--- config.mk ---
export PLATFORM = ihp-sg13g2
export DESIGN_NAME = reg_file_param
export DESIGN_NICKNAME = d
export VERILOG_FILES = /design/src/rtl/reg_file_param.sv
export SDC_FILE = /design/constraint.sdc
export NUM_CORES = 1
export LEC_CHECK = 0
export BUFFER_PORTS_ARGS = -buffer_cell sg13g2_buf_2
export CAP_MARGIN = 20
export CORE_MARGIN = 20
export CORE_UTILIZATION = 59
export CTS_CLUSTER_DIAMETER = 100
export DETAILED_ROUTE_END_ITERATION = 10
export PLACE_DENSITY = 0.84
export SETUP_SLACK_MARGIN = 0.4
export SLEW_MARGIN = 20
export SYNTH_ARGS = -nofsm -noshare
export SYNTH_HDL_FRONTEND = slang
export SYNTH_SLANG_ARGS = --single-unit
--- constraint.sdc ---
create_clock -name clk -period 3.1 [get_ports clk]
set_input_delay 0.31 -clock clk [delete_from_list [all_inputs] [get_ports clk]]
set_output_delay 0.31 -clock clk [all_outputs]
set_load 0.01 [all_outputs]
--- src/rtl/reg_file_param.sv ---
// Parametrised register file with two async read ports and a shared write
// path: memory loads win, colliding register ops wait in a one-entry buffer.
module reg_file_param #(
  parameter int DATA_W   = 8,
  parameter int NUM_REGS = 16,
  parameter int AW       = $clog2(NUM_REGS),
  parameter int ZERO_REG = 0
) (
  input  logic              clk,
  input  logic              reset,
  input  logic              op_valid,
  input  logic [3:0]        op,
  input  logic [AW-1:0]     dst,
  input  logic [AW-1:0]     src,
  input  logic [3:0]        imm,
  input  logic [AW-1:0]     rd_addr_a,
  output logic [DATA_W-1:0] rd_data_a,
  input  logic [AW-1:0]     rd_addr_b,
  output logic [DATA_W-1:0] rd_data_b,
  input  logic              ld_valid,
  input  logic [AW-1:0]     ld_dst,
  input  logic [DATA_W-1:0] ld_data,
  output logic              stall,
  output logic              z_flag,
  output logic              br_taken
);

  typedef enum logic [3:0] {
    OP_NOP, OP_MOV, OP_INC, OP_DEC,
    OP_VLO, OP_VHI, OP_SHLI, OP_SETB,
    OP_FLIPB, OP_FSHL, OP_FSHR, OP_BIZ,
    OP_BNZ
  } op_e;

  logic [DATA_W-1:0] regs [NUM_REGS];

  logic          hold_valid;
  logic [3:0]    hold_op;
  logic [AW-1:0] hold_dst;
  logic [AW-1:0] hold_src;
  logic [3:0]    hold_imm;

  logic          p_valid;
  op_e           p_op;
  logic [AW-1:0] p_dst;
  logic [AW-1:0] p_src;
  logic [3:0]    p_imm;
  logic          p_write;
  logic          exec;
  logic          capture;
  logic          hold_nxt;
  logic          sh_ok;
  logic          is_zop;
  logic          is_br;
  logic          br_val;

  logic [DATA_W-1:0]   opa;
  logic [DATA_W-1:0]   opb;
  logic [DATA_W-1:0]   imm_w;
  logic [DATA_W-1:0]   mask;
  logic [DATA_W-1:0]   res;
  logic [2*DATA_W-1:0] fl;
  logic [2*DATA_W-1:0] fr;

  function automatic logic zr(input logic [AW-1:0] a);
    return (ZERO_REG != 0) && (a == '0);
  endfunction

  function automatic logic [DATA_W-1:0] rd(input logic [AW-1:0] a);
    if (zr(a)) return '0;
    return regs[a];
  endfunction

  assign rd_data_a = rd(rd_addr_a);
  assign rd_data_b = rd(rd_addr_b);
  assign stall     = hold_valid;

  // A full hold buffer masks the decoder input entirely.
  always_comb begin
    p_valid = hold_valid | op_valid;
    p_op    = op_e'(hold_valid ? hold_op : op);
    p_dst   = hold_valid ? hold_dst : dst;
    p_src   = hold_valid ? hold_src : src;
    p_imm   = hold_valid ? hold_imm : imm;
    p_write = p_valid && (p_op != OP_NOP) && (p_op <= OP_FSHR);
    exec    = p_valid && !(ld_valid && p_write);
    capture = !hold_valid && op_valid && ld_valid && p_write;
    hold_nxt = hold_valid ? ld_valid : capture;
  end

  always_comb begin
    opa   = rd(p_dst);
    opb   = rd(p_src);
    sh_ok = int'(p_imm) < DATA_W;
    imm_w = DATA_W'(p_imm);
    mask  = DATA_W'(1) << p_imm;
    fl    = {opa, opb} << p_imm;
    fr    = {opb, opa} >> p_imm;
    res   = opa;
    unique case (p_op)
      OP_MOV:   res = (p_src == p_dst) ? '0 : opb;
      OP_INC:   res = opb + DATA_W'(1);
      OP_DEC:   res = opb - DATA_W'(1);
      OP_VLO:   res = (opa & ~DATA_W'(15)) | imm_w;
      OP_VHI:   res = (opa & ~(DATA_W'(15) << 4)) | (imm_w << 4);
      OP_SHLI:  res = {opa[DATA_W-5:0], p_imm};
      OP_SETB:  if (sh_ok) res = opa | mask;
      OP_FLIPB: if (sh_ok) res = opa ^ mask;
      OP_FSHL:  if (sh_ok) res = fl[2*DATA_W-1:DATA_W];
      OP_FSHR:  if (sh_ok) res = fr[DATA_W-1:0];
      default:  res = opa;
    endcase
    is_zop = (p_op == OP_MOV) || (p_op == OP_INC) || (p_op == OP_DEC);
    is_br  = (p_op == OP_BIZ) || (p_op == OP_BNZ);
    br_val = (p_op == OP_BIZ) ? (opb == '0) : (opb != '0);
  end

  always_ff @(posedge clk or posedge reset) begin
    if (reset) begin
      for (int i = 0; i < NUM_REGS; i++) regs[i] <= '0;
      hold_valid <= 1'b0;
      hold_op    <= '0;
      hold_dst   <= '0;
      hold_src   <= '0;
      hold_imm   <= '0;
      z_flag     <= 1'b0;
      br_taken   <= 1'b0;
    end else begin
      if (ld_valid && !zr(ld_dst)) regs[ld_dst] <= ld_data;
      if (exec && p_write && !zr(p_dst)) regs[p_dst] <= res;
      if (exec && is_zop) z_flag <= (res == '0);
      br_taken   <= exec && is_br && br_val;
      hold_valid <= hold_nxt;
      if (capture) begin
        hold_op  <= op;
        hold_dst <= dst;
        hold_src <= src;
        hold_imm <= imm;
      end
    end
  end

endmodule

--- ihp-sg13g2_excerpts/config.mk ---
# From ihp-sg13g2/config.mk (excerpt)
# A value set with ?= is a default, which the design's own settings replace.
export DONT_USE_CELLS += \
sg13g2_lgcp_1 \
sg13g2_sighold \
sg13g2_slgcp_1 \
sg13g2_dfrbp_2
export IO_PLACER_V ?= Metal2
export IO_PLACER_H ?= Metal3
export CORE_MARGIN ?= 17.5
export PLACE_DENSITY ?= 0.65
export MIN_ROUTING_LAYER    ?= Metal2
export MAX_ROUTING_LAYER    ?= Metal5
--- ihp-sg13g2_excerpts/tech.lef ---
# From ihp-sg13g2/lef/sg13g2_tech.lef (excerpt)
LAYER Metal1
  TYPE ROUTING ;
  DIRECTION HORIZONTAL ;
  PITCH 0.42 ;
  WIDTH 0.16 ;
END Metal1
LAYER Metal2
  TYPE ROUTING ;
  DIRECTION VERTICAL ;
  PITCH 0.48 ;
  WIDTH 0.20 ;
END Metal2
LAYER Metal3
  TYPE ROUTING ;
  DIRECTION HORIZONTAL ;
  PITCH 0.42 ;
  WIDTH 0.20 ;
END Metal3
LAYER Metal4
  TYPE ROUTING ;
  DIRECTION VERTICAL ;
  PITCH 0.48 ;
  WIDTH 0.20 ;
END Metal4
LAYER Metal5
  TYPE ROUTING ;
  DIRECTION HORIZONTAL ;
  PITCH 0.42 ;
  WIDTH 0.20 ;
END Metal5
# From ihp-sg13g2/lef/sg13g2_stdcell.lef (excerpt)
SITE CoreSite
  CLASS CORE ;
  SIZE 0.48 BY 3.78 ;
END CoreSite
--- ihp-sg13g2_excerpts/setRC.tcl ---
# From ihp-sg13g2/setRC.tcl (excerpt)
# Resistance in kohm and capacitance in pF, per um of wire. Final timing uses extracted values instead.
set_layer_rc -layer Metal2 -resistance 2.53519E-03 -capacitance 1.69121E-04
set_layer_rc -layer Metal3 -resistance 1.54329E-03 -capacitance 1.82832E-04
set_layer_rc -layer Metal4 -resistance 6.31424E-04 -capacitance 1.66454E-04
set_layer_rc -layer Metal5 -resistance 6.84051E-04 -capacitance 8.57431E-05
set_wire_rc -signal -resistance 2.07259E-03 -capacitance 1.73072E-04
set_wire_rc -clock -resistance 2.48603E-03 -capacitance 1.44812E-04
--- ihp-sg13g2_excerpts/cells.lib ---
/* An excerpt, not the whole library; the values are those that the flow read. It holds, for a
   selection of cell families, the type with the most instances after synthesis of the first run. It
   also covers part of the worst setup path after synthesis of the first run. Delay tables are given
   for some arcs of that path, cut to the rows and columns near its slews and loads. Where several
   tables fit an arc's edges, the slowest sets its delay; tables that set no delay on this path are
   left out. Other cells, attributes and tables are omitted. */
/* ihp-sg13g2/lib/sg13g2_stdcell_typ_1p20V_25C.lib */
library (sg13g2_stdcell_typ_1p20V_25C) {
  delay_model : table_lookup;
  capacitive_load_unit (1,pf);
  leakage_power_unit : "1pW";
  time_unit : "1ns";
  voltage_unit : "1V";
  nom_temperature : 25;
  nom_voltage : 1.2;
  operating_conditions (sg13g2_stdcell_typ_1p20V_25C) {
    process : 1;
    temperature : 25;
    voltage : 1.2;
  }
  lu_table_template (TIMING_DELAY_7x7ds1) {
    variable_1 : input_net_transition;
    variable_2 : total_output_net_capacitance;
  }
  cell (sg13g2_a22oi_1) {
    area : 10.8486;
    pin (Y) {
      direction : "output";
      function : "!((A1*A2)+(B1*B2))";
      max_capacitance : 0.3;
      timing () {
        related_pin : "B1";
        timing_sense : negative_unate;
        timing_type : combinational;
        when : "(A1 * !A2)";
        cell_rise (TIMING_DELAY_7x7ds1) {
          index_1 ("0.0186, 0.0966");
          index_2 ("0.001, 0.0234");
          values ( \
            "0.0570122, 0.189285", \
            "0.0875936, 0.225227" \
          );
        }
      }
    }
    pin (A1) {
      direction : "input";
      capacitance : 0.00310361;
    }
    pin (A2) {
      direction : "input";
      capacitance : 0.00309569;
    }
    pin (B1) {
      direction : "input";
      capacitance : 0.00303787;
    }
    pin (B2) {
      direction : "input";
      capacitance : 0.00301539;
    }
  }
  cell (sg13g2_buf_1) {
    area : 7.2576;
    cell_leakage_power : 110.317;
    pin (X) {
      direction : "output";
      function : "A";
      max_capacitance : 0.3;
      timing () {
        related_pin : "A";
        timing_sense : positive_unate;
        timing_type : combinational;
        cell_rise (TIMING_DELAY_7x7ds1) {
          index_1 ("0.0186, 0.0966");
          index_2 ("0.001, 0.0234");
          values ( \
            "0.0497009, 0.115315", \
            "0.0829743, 0.149228" \
          );
        }
      }
    }
    pin (A) {
      direction : "input";
      capacitance : 0.00226339;
    }
  }
  cell (sg13g2_dfrbpq_1) {
    area : 48.9888;
    cell_leakage_power : 510.516;
    pin (Q) {
      direction : "output";
      function : "IQ";
      max_capacitance : 0.3;
    }
    pin (CLK) {
      direction : "input";
      capacitance : 0.00276968;
    }
    pin (D) {
      direction : "input";
      capacitance : 0.00141962;
    }
    pin (RESET_B) {
      direction : "input";
      capacitance : 0.00508666;
    }
    ff (IQ,IQN) {
      clear : "RESET_B'";
      clocked_on : "CLK";
      next_state : "D";
    }
  }
  cell (sg13g2_mux2_1) {
    area : 18.144;
    cell_leakage_power : 246.339;
    pin (X) {
      direction : "output";
      function : "(!S*A0)+(S*A1)";
      max_capacitance : 0.3;
      timing () {
        related_pin : "A0";
        timing_sense : positive_unate;
        timing_type : combinational;
        cell_rise (TIMING_DELAY_7x7ds1) {
          index_1 ("0.0186, 0.0966");
          index_2 ("0.001, 0.0234");
          values ( \
            "0.0777625, 0.147273", \
            "0.112718, 0.182556" \
          );
        }
      }
    }
    pin (A0) {
      direction : "input";
      capacitance : 0.00278055;
    }
    pin (A1) {
      direction : "input";
      capacitance : 0.00288461;
    }
    pin (S) {
      direction : "input";
      capacitance : 0.00505031;
    }
  }
  cell (sg13g2_nand2_1) {
    area : 7.2576;
    pin (Y) {
      direction : "output";
      function : "!(A*B)";
      max_capacitance : 0.3;
      timing () {
        related_pin : "B";
        timing_sense : negative_unate;
        timing_type : combinational;
        cell_fall (TIMING_DELAY_7x7ds1) {
          index_1 ("0.0186, 0.0966");
          index_2 ("0.001, 0.0234, 0.039");
          values ( \
            "0.0350609, 0.128175, 0.191859", \
            "0.0596944, 0.16506, 0.229528" \
          );
        }
      }
    }
    pin (A) {
      direction : "input";
      capacitance : 0.00288593;
    }
    pin (B) {
      direction : "input";
      capacitance : 0.00297812;
    }
  }
  cell (sg13g2_or4_1) {
    area : 14.5152;
    pin (X) {
      direction : "output";
      function : "(A+B+C+D)";
      max_capacitance : 0.3;
      timing () {
        related_pin : "A";
        timing_sense : positive_unate;
        timing_type : combinational;
        cell_fall (TIMING_DELAY_7x7ds1) {
          index_1 ("0.0186, 0.0966");
          index_2 ("0.001, 0.0234");
          values ( \
            "0.186325, 0.273292", \
            "0.21251, 0.299456" \
          );
        }
      }
    }
    pin (A) {
      direction : "input";
      capacitance : 0.00258785;
    }
    pin (B) {
      direction : "input";
      capacitance : 0.00249715;
    }
    pin (C) {
      direction : "input";
      capacitance : 0.00246439;
    }
    pin (D) {
      direction : "input";
      capacitance : 0.00238229;
    }
  }
}
# Cells and area after synthesis of the first run, for the excerpt's cell types
[synth_cells_by_type] cell="buf_1" n=222 total_area_um2=1611.2
[synth_cells_by_type] cell="mux2_1" n=159 total_area_um2=2884.9
[synth_cells_by_type] cell="dfrbpq_1" n=147 total_area_um2=7201.4
[synth_cells_by_type] cell="nand2_1" n=141 total_area_um2=1023.3
[synth_cells_by_type] cell="a22oi_1" n=113 total_area_um2=1225.9
[synth_cells_by_type] cell="or4_1" n=5 total_area_um2=72.6
[synth_cells_by_type] cell="other types (30)" n=993 total_area_um2=14145.1
[synth_cells_by_type] cell="total" n=1780 total_area_um2=28164.3

# Worst setup path after synthesis of the first run, arc by arc
# OpenSTA, ideal clock, no wires.
[synth_path_start] path_kind="input-to-reg" input_arrival_ns=0.3100
[synth_arcs] cell="buf_2" pins="A -> X" edges="rise -> rise" input_transition_ns=0.0000 fanout=5 output_load_pF=0.0142 arc_delay_ns=0.0673
[synth_arcs] cell="mux2_1" pins="A0 -> X" edges="rise -> rise" input_transition_ns=0.0400 fanout=1 output_load_pF=0.0027 arc_delay_ns=0.0925
[synth_arcs] cell="buf_2" pins="A -> X" edges="rise -> rise" input_transition_ns=0.0317 fanout=4 output_load_pF=0.0287 arc_delay_ns=0.1049
[synth_arcs] cell="mux4_1" pins="S0 -> X" edges="rise -> fall" input_transition_ns=0.0691 fanout=1 output_load_pF=0.0029 arc_delay_ns=0.2273
[synth_arcs] cell="a22oi_1" pins="B1 -> Y" edges="fall -> rise" input_transition_ns=0.0383 fanout=1 output_load_pF=0.0023 arc_delay_ns=0.0724
[synth_arcs] cell="buf_1" pins="A -> X" edges="rise -> rise" input_transition_ns=0.0626 fanout=4 output_load_pF=0.0118 arc_delay_ns=0.1003
[synth_arcs] cell="nand2_1" pins="B -> Y" edges="rise -> fall" input_transition_ns=0.0588 fanout=1 output_load_pF=0.0036 arc_delay_ns=0.0591
[synth_arcs] cell="buf_4" pins="A -> X" edges="fall -> fall" input_transition_ns=0.0368 fanout=8 output_load_pF=0.0252 arc_delay_ns=0.0880
[synth_arcs] cell="a21oi_1" pins="A1 -> Y" edges="fall -> rise" input_transition_ns=0.0346 fanout=1 output_load_pF=0.0039 arc_delay_ns=0.0692
[synth_arcs] cell="buf_4" pins="A -> X" edges="rise -> rise" input_transition_ns=0.0627 fanout=8 output_load_pF=0.0254 arc_delay_ns=0.1146
[synth_arcs] cell="mux2_1" pins="S -> X" edges="rise -> fall" input_transition_ns=0.0439 fanout=1 output_load_pF=0.0050 arc_delay_ns=0.1612
[synth_arcs] cell="mux2_1" pins="S -> X" edges="fall -> fall" input_transition_ns=0.0413 fanout=1 output_load_pF=0.0025 arc_delay_ns=0.1214
[synth_arcs] cell="or4_1" pins="B -> X" edges="fall -> fall" input_transition_ns=0.0342 fanout=1 output_load_pF=0.0036 arc_delay_ns=0.1965
[synth_arcs] cell="buf_4" pins="A -> X" edges="fall -> fall" input_transition_ns=0.0439 fanout=8 output_load_pF=0.0245 arc_delay_ns=0.0910
[synth_arcs] cell="or4_1" pins="A -> X" edges="fall -> fall" input_transition_ns=0.0343 fanout=1 output_load_pF=0.0033 arc_delay_ns=0.2004
[synth_arcs] cell="o21ai_1" pins="A1 -> Y" edges="fall -> rise" input_transition_ns=0.0431 fanout=1 output_load_pF=0.0014 arc_delay_ns=0.0787
[synth_path_end] t_arrival_ns=2.1549 required_ns=2.9712 setup_slack_ns=0.8163

==> Implementation_results.wiki, run 1 <==
{| class="wikitable"
! Metric !! Value
|-
| Result of the run || finished with violations
|-
| Violated checks || max-fanout violations
|-
| Cell type with the highest aggregate area in the netlist || dfrbpq_1
|-
| Most frequent cells in the layout || buf_1 (226), mux2_1 (154), dfrbpq_1 (144)
|-
| Die outline height || about 260 um
|-
| Total power divided by cell area || roughly 450 nW/um^2
|-
| Start point of the worst min-delay path || src[2]
|-
| Synthesized netlist cell count || about 1800
|-
| Clock tree root driver cell || buf_8
|-
| Number of synthesis warnings || 1
|-
| Top area cells in the synthesized netlist || dfrbpq_1 (26%), mux4_1 (19%), mux2_1 (10%)
|-
| Arrival time of data at the critical path endpoint || roughly 3.0 ns
|-
| Count of placed standard cells in the final layout, fillers left out || around 1900
|-
| Leading cell type in the layout, fill and taps excluded || buf_1
|-
| Width of the die || between 200 and 300 um
|-
| HPWL Detailed || 60800 um
|-
| Cell Rows || 57
|-
| Number of nets produced by synthesis || around 1800
|-
| Starting Density || between 50% and 60%
|-
| Core outline area || between 40000 and 50000 um^2
|-
| Number of vias in the routed layout || between 15000 and 20000
|-
| Share of post-route cells with drive strength above 1 || between 10% and 20%
|-
| TritonCTS Buffers || 49
|-
| Global-route wire length before repair || roughly 120000 um
|-
| Nets@finish || around 1900
|-
| Count of inserted antenna diode cells || 0
|-
| Post-Route WL || just over 80000 um
|-
| Area Overhead vs Synth || 4.52%
|-
| Clk Latency, worst-skew pair || about 0.38 ns
|-
| Cell total after placement || between 1500 and 2000
|-
| Synthesized area per cell || about 16 um^2
|-
| Reg2Reg Capture Point || regs[95]
|-
| Total of flip-flops plus latches after synthesis || around 150
|-
| Count of TritonRoute iterations in the first routing pass || 5
|-
| Final sum of negative setup slack || 0 ns
|-
| Placer Congestion || slightly below 0.7
|-
| Number of unique standard cell types used by synthesis || 36
|-
| Hold path endpoint || hold_src[2]
|-
| Leftover overflow at the end of global routing || 0
|-
| Path category of the worst min-delay check || primary input to register
|-
| Hold buffers post-CTS || 0
|-
| Number of global-route vias before repair || 14330
|-
| Number of nets still failing antenna checks after routing || 0
|-
| Sinks on the clock net || about 150
|-
| Origin of the critical flop-to-flop path || stall
|-
| Worst setup path class || register to register
|-
| Average wire length per cell after detail routing || roughly 44 um
|-
| Slew Limit Headroom || about three fifths
|-
| Combined global-route utilization of all metal layers || between 10% and 20%
|-
| Internal reg-to-reg setup slack || between 0.3 and 0.4 ns
|-
| Sequential share of the synthesized area || between 20% and 30%
|-
| Critical path capture point type || register
|-
| Worst ir drop on vdd || between 0.01 and 0.015 V
|-
| Critical Path Fanout Max || 8
|-
| Overall power || about 13000 uW
|-
| Number of fillers in the final layout || approximately 2100
|-
| Count of cells along the worst hold path || 2
|-
| Number of max-slew violations in the final report || 0
|-
| Slew at the pin with the worst max-slew slack || 0.990 ns
|-
| Count of final hold-check violations || 0
|-
| Netlist Area Pre-Place || ~28000 um^2
|-
| Clock skew after layout || between 0.01 and 0.015 ns
|-
| Final period utilization || 88.4%
|-
| Worst Setup Start Kind || register
|-
| Final critical delay including setup and external delays || 2.74 ns
|-
| # setup viols final || 0
|-
| TritonCTS clock tree || built
|-
| Clock Tree Buf Depth || 3
|-
| Drc violations || 0
|-
| Initial antenna violation count || 0
|-
| Critical path required time || 3.34 ns
|-
| Routed vias/inst || a little under 9
|-
| H-tree lvl count || 5
|-
| Iteration-0 DRC Markers || between 2000 and 2500
|-
| Worst reg-to-reg path cell count || 14
|-
| Reported leakage power || 1.34 uW
|-
| Clock-pin transition on the worst setup and hold timing paths || ~0.030 ns
|-
| Max-cap violation count || 0
|-
| Full die area || 66800 um^2
|-
| Worst-case hold slack || 0.144 ns
|-
| Pin count of the biggest net entering global routing || 17
|-
| Top-area cell type share of the netlist area || between 20% and 30%
|-
| RSZ-0062 raised after global routing || yes
|-
| Maximum clock frequency || roughly 370 MHz
|-
| Max-fanout violation count || 1
|-
| Top-level I/O count || 59
|-
| Count of input and output buffers || between 50 and 60
|-
| # Taps || 0
|}
## registers in the layout, indices dropped and copies added (netlist names)
| signal | flops |
|---|---|
| br_taken | 1 |
| hold_op | 4 |
| z_flag | 1 |
| hold_dst | 4 |
| hold_imm | 4 |
| stall | 1 |
| regs | 128 |
| hold_src | 4 |
## repair_timing
| action | 4_1_cts | 5_1_grt |
|---|---|---|
| hold endpoints to repair | 0 | 0 |
| pin swaps | 25 | 39 |
| resized for setup | 35 | 61 |
| endpoints found under the setup margin | 129 | 129 |
| setup buffers | 34 | 56 |
## stage by stage
step | utilization (%) | cell area (um^2) | worst slack, ns
after floorplan | - | 28200 | 0.816
after global placement | 57.1 | 26800 | 0.143
after detailed placement | 57.1 | 26800 | 0.100
final | 62.7 | 29400 | 0.361
after global routing | 62.7 | 29400 | 0.284
after CTS | 61.4 | 28800 | 0.403
## critical path: stages (launching register included)
cell	delay, ns
dfrbpq_2	0.22
buf_2	0.10
mux2_2	0.22
buf_2	0.13
buf_8	0.09
mux4_1	0.25
a22oi_1	0.21
nand3_1	0.18
a21oi_2	0.21
or4_1	0.16
and4_1	0.20
and4_2	0.25
buf_2	0.14
buf_4	0.14
o21ai_1	0.09
## logic make-up (layout without fill, tap and decap cells)
logic type | count (synthesis) | count (layout) | share of synthesized area (%)
buffers and inverters | 390 | 466 | 13.6
AO/OA/AOI/OAI | 367 | 367 | 13.3
flip-flops | 147 | 147 | 25.6
AND/OR/NAND/NOR | 569 | 569 | 18.0
XOR/XNOR | 9 | 9 | 0.464
multiplexers | 298 | 298 | 29.0
## synthesized netlist by cell type
| library cell | count |
|---|---|
| a221oi_1 | 13 |
| o21ai_1 | 114 |
| xnor2_1 | 4 |
| or2_1 | 8 |
| or3_1 | 5 |
| mux2_2 | 1 |
| nand3b_1 | 13 |
| or4_1 | 5 |
| and2_1 | 78 |
| nor3_2 | 1 |
| a21oi_1 | 84 |
| nor2_2 | 3 |
| nand3_1 | 38 |
| nand4_1 | 33 |
| buf_8 | 19 |
| and3_1 | 7 |
| inv_1 | 28 |
| buf_2 | 74 |
| mux2_1 | 159 |
| and4_1 | 11 |
| nor4_2 | 1 |
| nor4_1 | 4 |
| xor2_1 | 5 |
| buf_1 | 222 |
| a21o_1 | 43 |
| nand2_2 | 5 |
| nor2b_1 | 113 |
| nand2b_1 | 20 |
| mux4_1 | 138 |
| buf_4 | 38 |
| dfrbpq_1 | 147 |
| buf_16 | 9 |
| nor2_1 | 64 |
| nand2_1 | 141 |
| a22oi_1 | 113 |
| nor3_1 | 19 |
## per-layer routing
metal   share of wire (%)  vias to the layer above  wire length (um)  GRT usage [%]
Metal1                  -                     6691                 -              -
Metal2                 40                     7500             32600           35.9
Metal3                 42                     1791             34500           23.8
Metal4                 16                      190             12900           3.11
Metal5                2.4                        -              2000          0.757
## how the worst max path moves through the flow
stage / startpoint / endpoint / slack [ns] / cells past startpoint
global placement: src[0] / regs[33] / 0.14 / 14
floorplan: src[1] / z_flag / 0.82 / 16
global route: stall / regs[95] / 0.28 / 15
detailed placement: stall / regs[1] / 0.10 / 14
CTS: hold_src[0] / regs[95] / 0.40 / 14
finish: stall / regs[95] / 0.36 / 14
## layout make-up
class / instances / area [um^2] / area share (%)
clock buffers: 49 / 1500 / 5.11
repair buffers: 376 / 3280 / 11.1
flip-flops and latches: 147 / 7210 / 24.5
clock inverters: 13 / 70.8 / 0.240
inverters: 28 / 154 / 0.524
multi-input cells: 1243 / 17200 / 58.5
## power by group
part	internal, uW	switching, uW	total (uW)
clock	1540	750	2290
sequential	3820	1220	5040
combinational	2910	2940	5850
total	8270	4910	13200
Note: power is estimated with default switching activity, not from simulation.
==> inputs of run 2 (changes only) <==
--- a/config.mk
+++ b/config.mk
@@ -7,6 +7,7 @@
 export LEC_CHECK = 0
 export BUFFER_PORTS_ARGS = -buffer_cell sg13g2_buf_2
 export CAP_MARGIN = 20
+export CORE_ASPECT_RATIO = 0.75
 export CORE_MARGIN = 20
 export CORE_UTILIZATION = 59
 export CTS_CLUSTER_DIAMETER = 100
==> Implementation_results.wiki, run 2 (synthesis gave the netlist of run 1 again) <==
{| class="wikitable"
! Metric !! Value
|-
| Most frequent cells in the layout || buf_1 (207), mux2_1 (156), dfrbpq_1 (146)
|-
| Number of max-slew violations in the final report || 0
|-
| Max-fanout violation count || 1
|-
| Iteration-0 DRC Markers || ~1600
|-
| Count of placed standard cells in the final layout, fillers left out || 1835
|-
| Slew Limit Headroom || a little under three fifths
|-
| Arrival time of data at the critical path endpoint || 3.02 ns
|-
| Worst Setup Start Kind || register
|-
| Average wire length per cell after detail routing || around 42 um
|-
| Result of the run || finished with violations
|-
| Top-level I/O count || ~60
|-
| Placer Congestion || 0.666
|-
| Core outline area || 46700 um^2
|-
| Worst reg-to-reg path cell count || 12
|-
| Critical path required time || roughly 3.4 ns
|-
| Combined global-route utilization of all metal layers || between 10% and 20%
|-
| RSZ-0062 raised after global routing || yes
|-
| HPWL Detailed || around 60000 um
|-
| Routed vias/inst || ~8.3
|-
| Buffering stage count on the worst path with inverters included || 4
|-
| Full die area || roughly 67000 um^2
|-
| Starting Density || 60.3%
|-
| Worst setup path class || register to register
|-
| Count of input and output buffers || between 50 and 60
|-
| Leftover overflow at the end of global routing || 0
|-
| # setup viols final || 0
|-
| Final critical delay including setup and external delays || 2.74 ns
|-
| Hold path endpoint || stall
|-
| Number of nets still failing antenna checks after routing || 0
|-
| Reported leakage power || around 1.3 uW
|-
| Register containing the most flip-flops in the final layout || regs
|-
| Violated checks || max-fanout violations
|-
| Sinks on the clock net || 147
|-
| TritonCTS Buffers || 49
|-
| Reg2Reg Capture Point || regs[110]
|-
| Worst ir drop on vdd || 0.00666 V
|-
| Cells traversed along the worst timing path || buf_4 -> buf_1 -> buf_2 -> mux2_2 -> and2_1 -> or2_1 -> a22oi_1 -> nand3_1 -> nor2_1 -> nand2_1 -> buf_2 -> mux2_1
|-
| Leading cell type in the layout, fill and taps excluded || buf_1
|-
| Path category of the worst min-delay check || primary input to register
|-
| Count of TritonRoute iterations in the first routing pass || 5
|-
| Critical path's slowest cell || nand2_1
|-
| Count of inserted antenna diode cells || 0
|-
| Cell Rows || slightly below 50
|-
| Max-cap violation count || 0
|-
| Share of post-route cells with drive strength above 1 || approximately an eighth
|-
| Number of fillers in the final layout || approximately 2200
|-
| Clock tree root driver cell || buf_8
|-
| Most frequent cell on the critical path || buf_2
|-
| Origin of the critical flop-to-flop path || stall
|-
| TritonCTS clock tree || built
|-
| Clock skew after layout || around 0.028 ns
|-
| Final period utilization || just under 90%
|-
| Count of cells along the worst hold path || 3
|-
| Cell total after placement || between 1500 and 2000
|-
| CP top delay family || simple AND/OR/NAND/NOR gates
|-
| Slew at the pin with the worst max-slew slack || 1.07 ns
|-
| Drc violations || 0
|-
| Count of final hold-check violations || 0
|-
| Critical Path Fanout Max || 8
|-
| Pin count of the biggest net entering global routing || 17
|-
| Start point of the worst min-delay path || op_valid
|-
| Maximum clock frequency || about 360 MHz
|-
| Area Overhead vs Synth || 4.01%
|-
| Clk Latency, worst-skew pair || 0.40 ns
|-
| Initial antenna violation count || 0
|-
| Max incr delay on CP || 0.42 ns
|-
| # Taps || 0
|-
| Largest register FFs || 128
|-
| Width of the die || 292 um
|-
| Global-route wire length before repair || between 100000 and 150000 um
|-
| Critical path capture point type || register
|-
| H-tree lvl count || 5
|-
| Nets@finish || between 1500 and 2000
|-
| Internal reg-to-reg setup slack || roughly 0.36 ns
|-
| Number of vias in the routed layout || between 15000 and 20000
|-
| Hold buffers post-CTS || 0
|-
| Clock-pin transition on the worst setup and hold timing paths || 0.03 ns
|-
| Clock Tree Buf Depth || 3
|-
| Final sum of negative setup slack || 0 ns
|-
| Number of global-route vias before repair || 14109
|-
| Total power divided by cell area || 438 nW/um^2
|-
| Die outline height || roughly 230 um
|-
| Post-Route WL || 77300 um
|}
-- run 2: tightest hold or removal path, stage by stage --
cell and delay [ns]:
buf_2 0.07, a21oi_1 0.07, nor2b_1 0.04
-- run 2: worst max-delay path by stage --
stage | startpoint | endpoint | slack, ns | cells past startpoint
after global routing | stall | regs[99] | 0.37 | 13
after floorplan | src[1] | z_flag | 0.82 | 16
after global placement | stall | regs[28] | 0.20 | 16
final | stall | regs[110] | 0.36 | 12
after CTS | stall | z_flag | 0.40 | 13
after detailed placement | stall | regs[28] | 0.06 | 16
-- run 2: per-layer routing --
layer	share of wire [%]	wire [um]	track usage, %	up-vias
Metal1	-	-	-	6644
Metal2	39	29900	31.0	6998
Metal5	2.9	2260	0.810	-
Metal3	48	37500	26.5	1363
Metal4	9.9	7630	1.14	164
-- run 2: area by class of cell --
class                           instances  area [um^2]  area share, %
Inverter                               28          154          0.526
Sequential cell                       147         7200           24.6
Timing Repair Buffer                  355         3150           10.7
Clock inverter                         13         70.8          0.242
Clock buffer                           49         1500           5.13
Multi-Input combinational cell       1243        17200           58.8
-- run 2: power by group --
part / internal, uW / total [uW] / switching (uW)
combinational: 2840 / 5650 / 2820
clock: 1540 / 2290 / 741
sequential: 3810 / 4880 / 1070
total: 8190 / 12800 / 4630
-- run 2: metrics by stage --
step	instance area (um^2)	worst slack (ns)	hold slack [ns]	utilization [%]	total power [uW]
final	29300	0.359	0.139	62.8	12800
after global routing	29300	0.374	0.0682	62.8	13200
after CTS	28800	0.401	0.105	61.8	12400
after detailed placement	26800	0.0561	0.288	57.5	9910
after global placement	26800	0.201	0.280	57.5	9690
after floorplan	28200	0.816	0.287	-	8910
-- run 2: what timing repair did --
action	4_1_cts	5_1_grt
setup buffers	33	37
pin swaps	20	18
setup endpoints to repair	130	126
gates resized for setup	26	43
==> inputs of run 3 (changes only) <==
--- a/config.mk
+++ b/config.mk
@@ -5,14 +5,15 @@
 export SDC_FILE = /design/constraint.sdc
 export NUM_CORES = 1
 export LEC_CHECK = 0
+export ABC_AREA = 1
 export BUFFER_PORTS_ARGS = -buffer_cell sg13g2_buf_2
 export CAP_MARGIN = 20
 export CORE_ASPECT_RATIO = 0.75
 export CORE_MARGIN = 20
-export CORE_UTILIZATION = 59
+export CORE_UTILIZATION = 58
 export CTS_CLUSTER_DIAMETER = 100
 export DETAILED_ROUTE_END_ITERATION = 10
-export PLACE_DENSITY = 0.84
+export PLACE_DENSITY = 0.83
 export SETUP_SLACK_MARGIN = 0.4
 export SLEW_MARGIN = 20
 export SYNTH_ARGS = -nofsm -noshare
==> Implementation_results.wiki, run 3 <==
{| class="wikitable"
! Metric !! Value
|-
| Result of the run || finished with violations
|-
| Violated checks || max-fanout violations
|-
| Max-fanout violation count || 1
|-
| Slew at the pin with the worst max-slew slack || between 0.6 and 0.7 ns
|-
| Iteration-0 DRC Markers || approximately 1700
|-
| Synthesized netlist cell count || between 2000 and 2500
|-
| Routed vias/inst || around 6.9
|-
| Drc violations || 0
|-
| Count of input and output buffers || 58
|-
| HPWL Detailed || around 63000 um
|-
| Arrival time of data at the critical path endpoint || between 2 and 3 ns
|-
| Global-route wire length before repair || about 120000 um
|-
| TritonCTS Buffers || 49
|-
| Number of unique standard cell types used by synthesis || 35
|-
| Worst setup path class || register to register
|-
| Count of inserted antenna diode cells || 0
|-
| Clk Latency, worst-skew pair || approximately 0.38 ns
|-
| Number of global-route vias before repair || about 16000
|-
| Final sum of negative setup slack || 0 ns
|-
| Pin count of the biggest net entering global routing || 17
|-
| Netlist Area Pre-Place || between 20000 and 30000 um^2
|-
| Worst ir drop on vdd || approximately 0.0096 V
|-
| Final period utilization || roughly 85%
|-
| Most frequent cells in the layout || nand2_1 (718), nand3_1 (414), buf_1 (274)
|-
| Number of vias in the routed layout || 18093
|-
| Share of post-route cells with drive strength above 1 || 13.3%
|-
| Most common flop cell mapped by yosys || dfrbpq_1
|-
| Average wire length per cell after detail routing || ~30 um
|-
| Register containing the most flip-flops in the final layout || regs
|-
| Top area cells in the synthesized netlist || dfrbpq_1 (26%), nand2_1 (19%), nand3_1 (14%)
|-
| Critical path capture point type || register
|-
| H-tree lvl count || 5
|-
| Maximum clock frequency || ~380 MHz
|-
| Post-Route WL || 80700 um
|-
| Initial antenna violation count || 0
|-
| # Taps || 0
|-
| Clock skew after layout || 0.0107 ns
|-
| Count of final hold-check violations || 0
|-
| Clock Tree Buf Depth || 3
|-
| # setup viols final || 0
|-
| Placer Congestion || between 0.5 and 0.6
|-
| Top-area cell type share of the netlist area || between 20% and 30%
|-
| Most frequent cells after synthesis || nand2_1 (729), nand3_1 (414), nor2_1 (158)
|-
| Sinks on the clock net || about 150
|-
| Die outline height || 228 um
|-
| Critical Path Fanout Max || 8
|-
| Max-cap violation count || 0
|-
| Number of max-slew violations in the final report || 0
|-
| Clock-pin transition on the worst setup and hold timing paths || about 0.030 ns
|-
| Area Overhead vs Synth || 7.20%
|-
| Starting Density || 60.1%
|-
| Combined global-route utilization of all metal layers || around 15%
|-
| Core outline area || about 45000 um^2
|-
| Overall power || ~12000 uW
|-
| Number of synthesis warnings || 1
|-
| Number of nets produced by synthesis || 2474
|-
| Number of nets still failing antenna checks after routing || 0
|-
| Full die area || between 60000 and 70000 um^2
|-
| Clock tree root driver cell || buf_8
|-
| Critical path required time || around 3.4 ns
|-
| Slew Limit Headroom || approximately three quarters
|-
| Reported leakage power || about 1.2 uW
|-
| Synthesized area per cell || 11.2 um^2
|-
| Hold buffers post-CTS || 0
|-
| Leftover overflow at the end of global routing || 0
|-
| Final critical delay including setup and external delays || between 2 and 3 ns
|-
| TritonCTS clock tree || built
|-
| Largest register FFs || between 100 and 150
|-
| Count of TritonRoute iterations in the first routing pass || 5
|-
| Path category of the worst min-delay check || primary input to register
|-
| Cell type with the highest aggregate area in the netlist || dfrbpq_1
|-
| Total power divided by cell area || around 400 nW/um^2
|-
| Sequential share of the synthesized area || 26.5%
|-
| Top-level I/O count || 59
|-
| Total of flip-flops plus latches after synthesis || 147
|-
| Cell Rows || between 40 and 50
|-
| Leading cell type in the layout, fill and taps excluded || nand2_1
|-
| Nets@finish || about 2700
|-
| RSZ-0062 raised after global routing || yes
|-
| Number of fillers in the final layout || ~2400
|-
| Count leader, synth || nand2_1
|-
| Worst Setup Start Kind || register
|-
| Width of the die || just under 300 um
|}
run 3: cell types whose count changed after synthesis, sizes merged, moves of 107 or more:
cell / delta
inv: +133
nand2: +676
mux2: -158
nand3: +376
nor2: +115
buf: -107
mux4: -138
run 3: per-layer routing:
metal   routed length (um)  global-route usage [%]  up-vias  part of all wire (%)
Metal4                8840                    1.16      137                    11
Metal3               38400                    27.0     1571                    48
Metal1                   -                       -     8323                     -
Metal5                1480                   0.553        -                   1.8
Metal2               32000                    33.9     8062                    40
run 3: report_power, final:
part           internal, uW  switching (uW)
registers              3810             747
logic                  1760            2930
clock network          1540             727
total                  7120            4400
run 3: worst max-delay path, cell delays in order (launching register included):
cell and delay [ns]:
dfrbpq_2 0.21, buf_8 0.11, inv_16 0.03, nand2_2 0.10, nand2_2 0.11, buf_1 0.10, buf_2 0.12, a21oi_1 0.09
nand2_1 0.06, nand3_1 0.17, nand3_1 0.09, buf_4 0.11, nand2_2 0.09, buf_1 0.10, a21oi_2 0.12, nand2_2 0.08
nand3_1 0.08, buf_1 0.08, nand3_1 0.11, nand3_1 0.11, buf_4 0.14, buf_2 0.14, nand2_1 0.09, nand3_1 0.07
run 3: final timing paths:
check,from,endpoint,slack [ns],cells after the start
max in group asynchronous,reset,hold_op[1],2.02,6
min reg2reg,hold_imm[2],hold_imm[2],0.30,2
min in group asynchronous,reset,regs[62],0.26,2
max reg2reg,stall,regs[43],0.47,23
max,stall,regs[43],0.47,23
min,src[3],hold_src[3],0.1,3
run 3: area by class of cell:
type / count / area [um^2] / share of cell area (%)
clock inverter: 13 / 70.8 / 0.243
timing repair buffer: 396 / 3430 / 11.8
sequential: 147 / 7200 / 24.7
multi-input combinational: 1871 / 16000 / 54.8
inverter: 161 / 971 / 3.33
clock buffer: 49 / 1500 / 5.16
run 3: timing repair:
| item | 4_1_cts | 5_1_grt |
|---|---|---|
| gates resized for setup | 17 | 65 |
| setup buffers | 3 | 76 |
| endpoints found under the setup margin | 112 | 124 |
| pin swaps | 3 | 36 |
run 3: per-stage QoR:
step | std cells | instance area, um^2 | util [%] | setup slack [ns] | hold WS [ns]
6_report | 2637 | 29200 | 64.4 | 0.468 | 0.100
2_1_floorplan | 2434 | 27200 | - | 1.09 | 0.278
4_1_cts | 2561 | 28200 | 62.3 | 0.417 | 0.0633
3_5_place_dp | 2496 | 26600 | 58.6 | 0.164 | 0.295
5_1_grt | 2637 | 29200 | 64.4 | 0.359 | 0.0617
3_3_place_gp | 2496 | 26600 | 58.6 | 0.288 | 0.291
run 3: cells by family (layout without fill, tap and decap cells):
kind of cell	after synthesis	count (layout)	share of synthesized area, %
AND/OR/NAND/NOR	1521	1521	45.9
buffers and inverters	416	619	15.1
AO/OA/AOI/OAI	337	337	11.8
flip-flops	147	147	26.5
XOR/XNOR	11	11	0.587
multiplexers	2	2	0.133
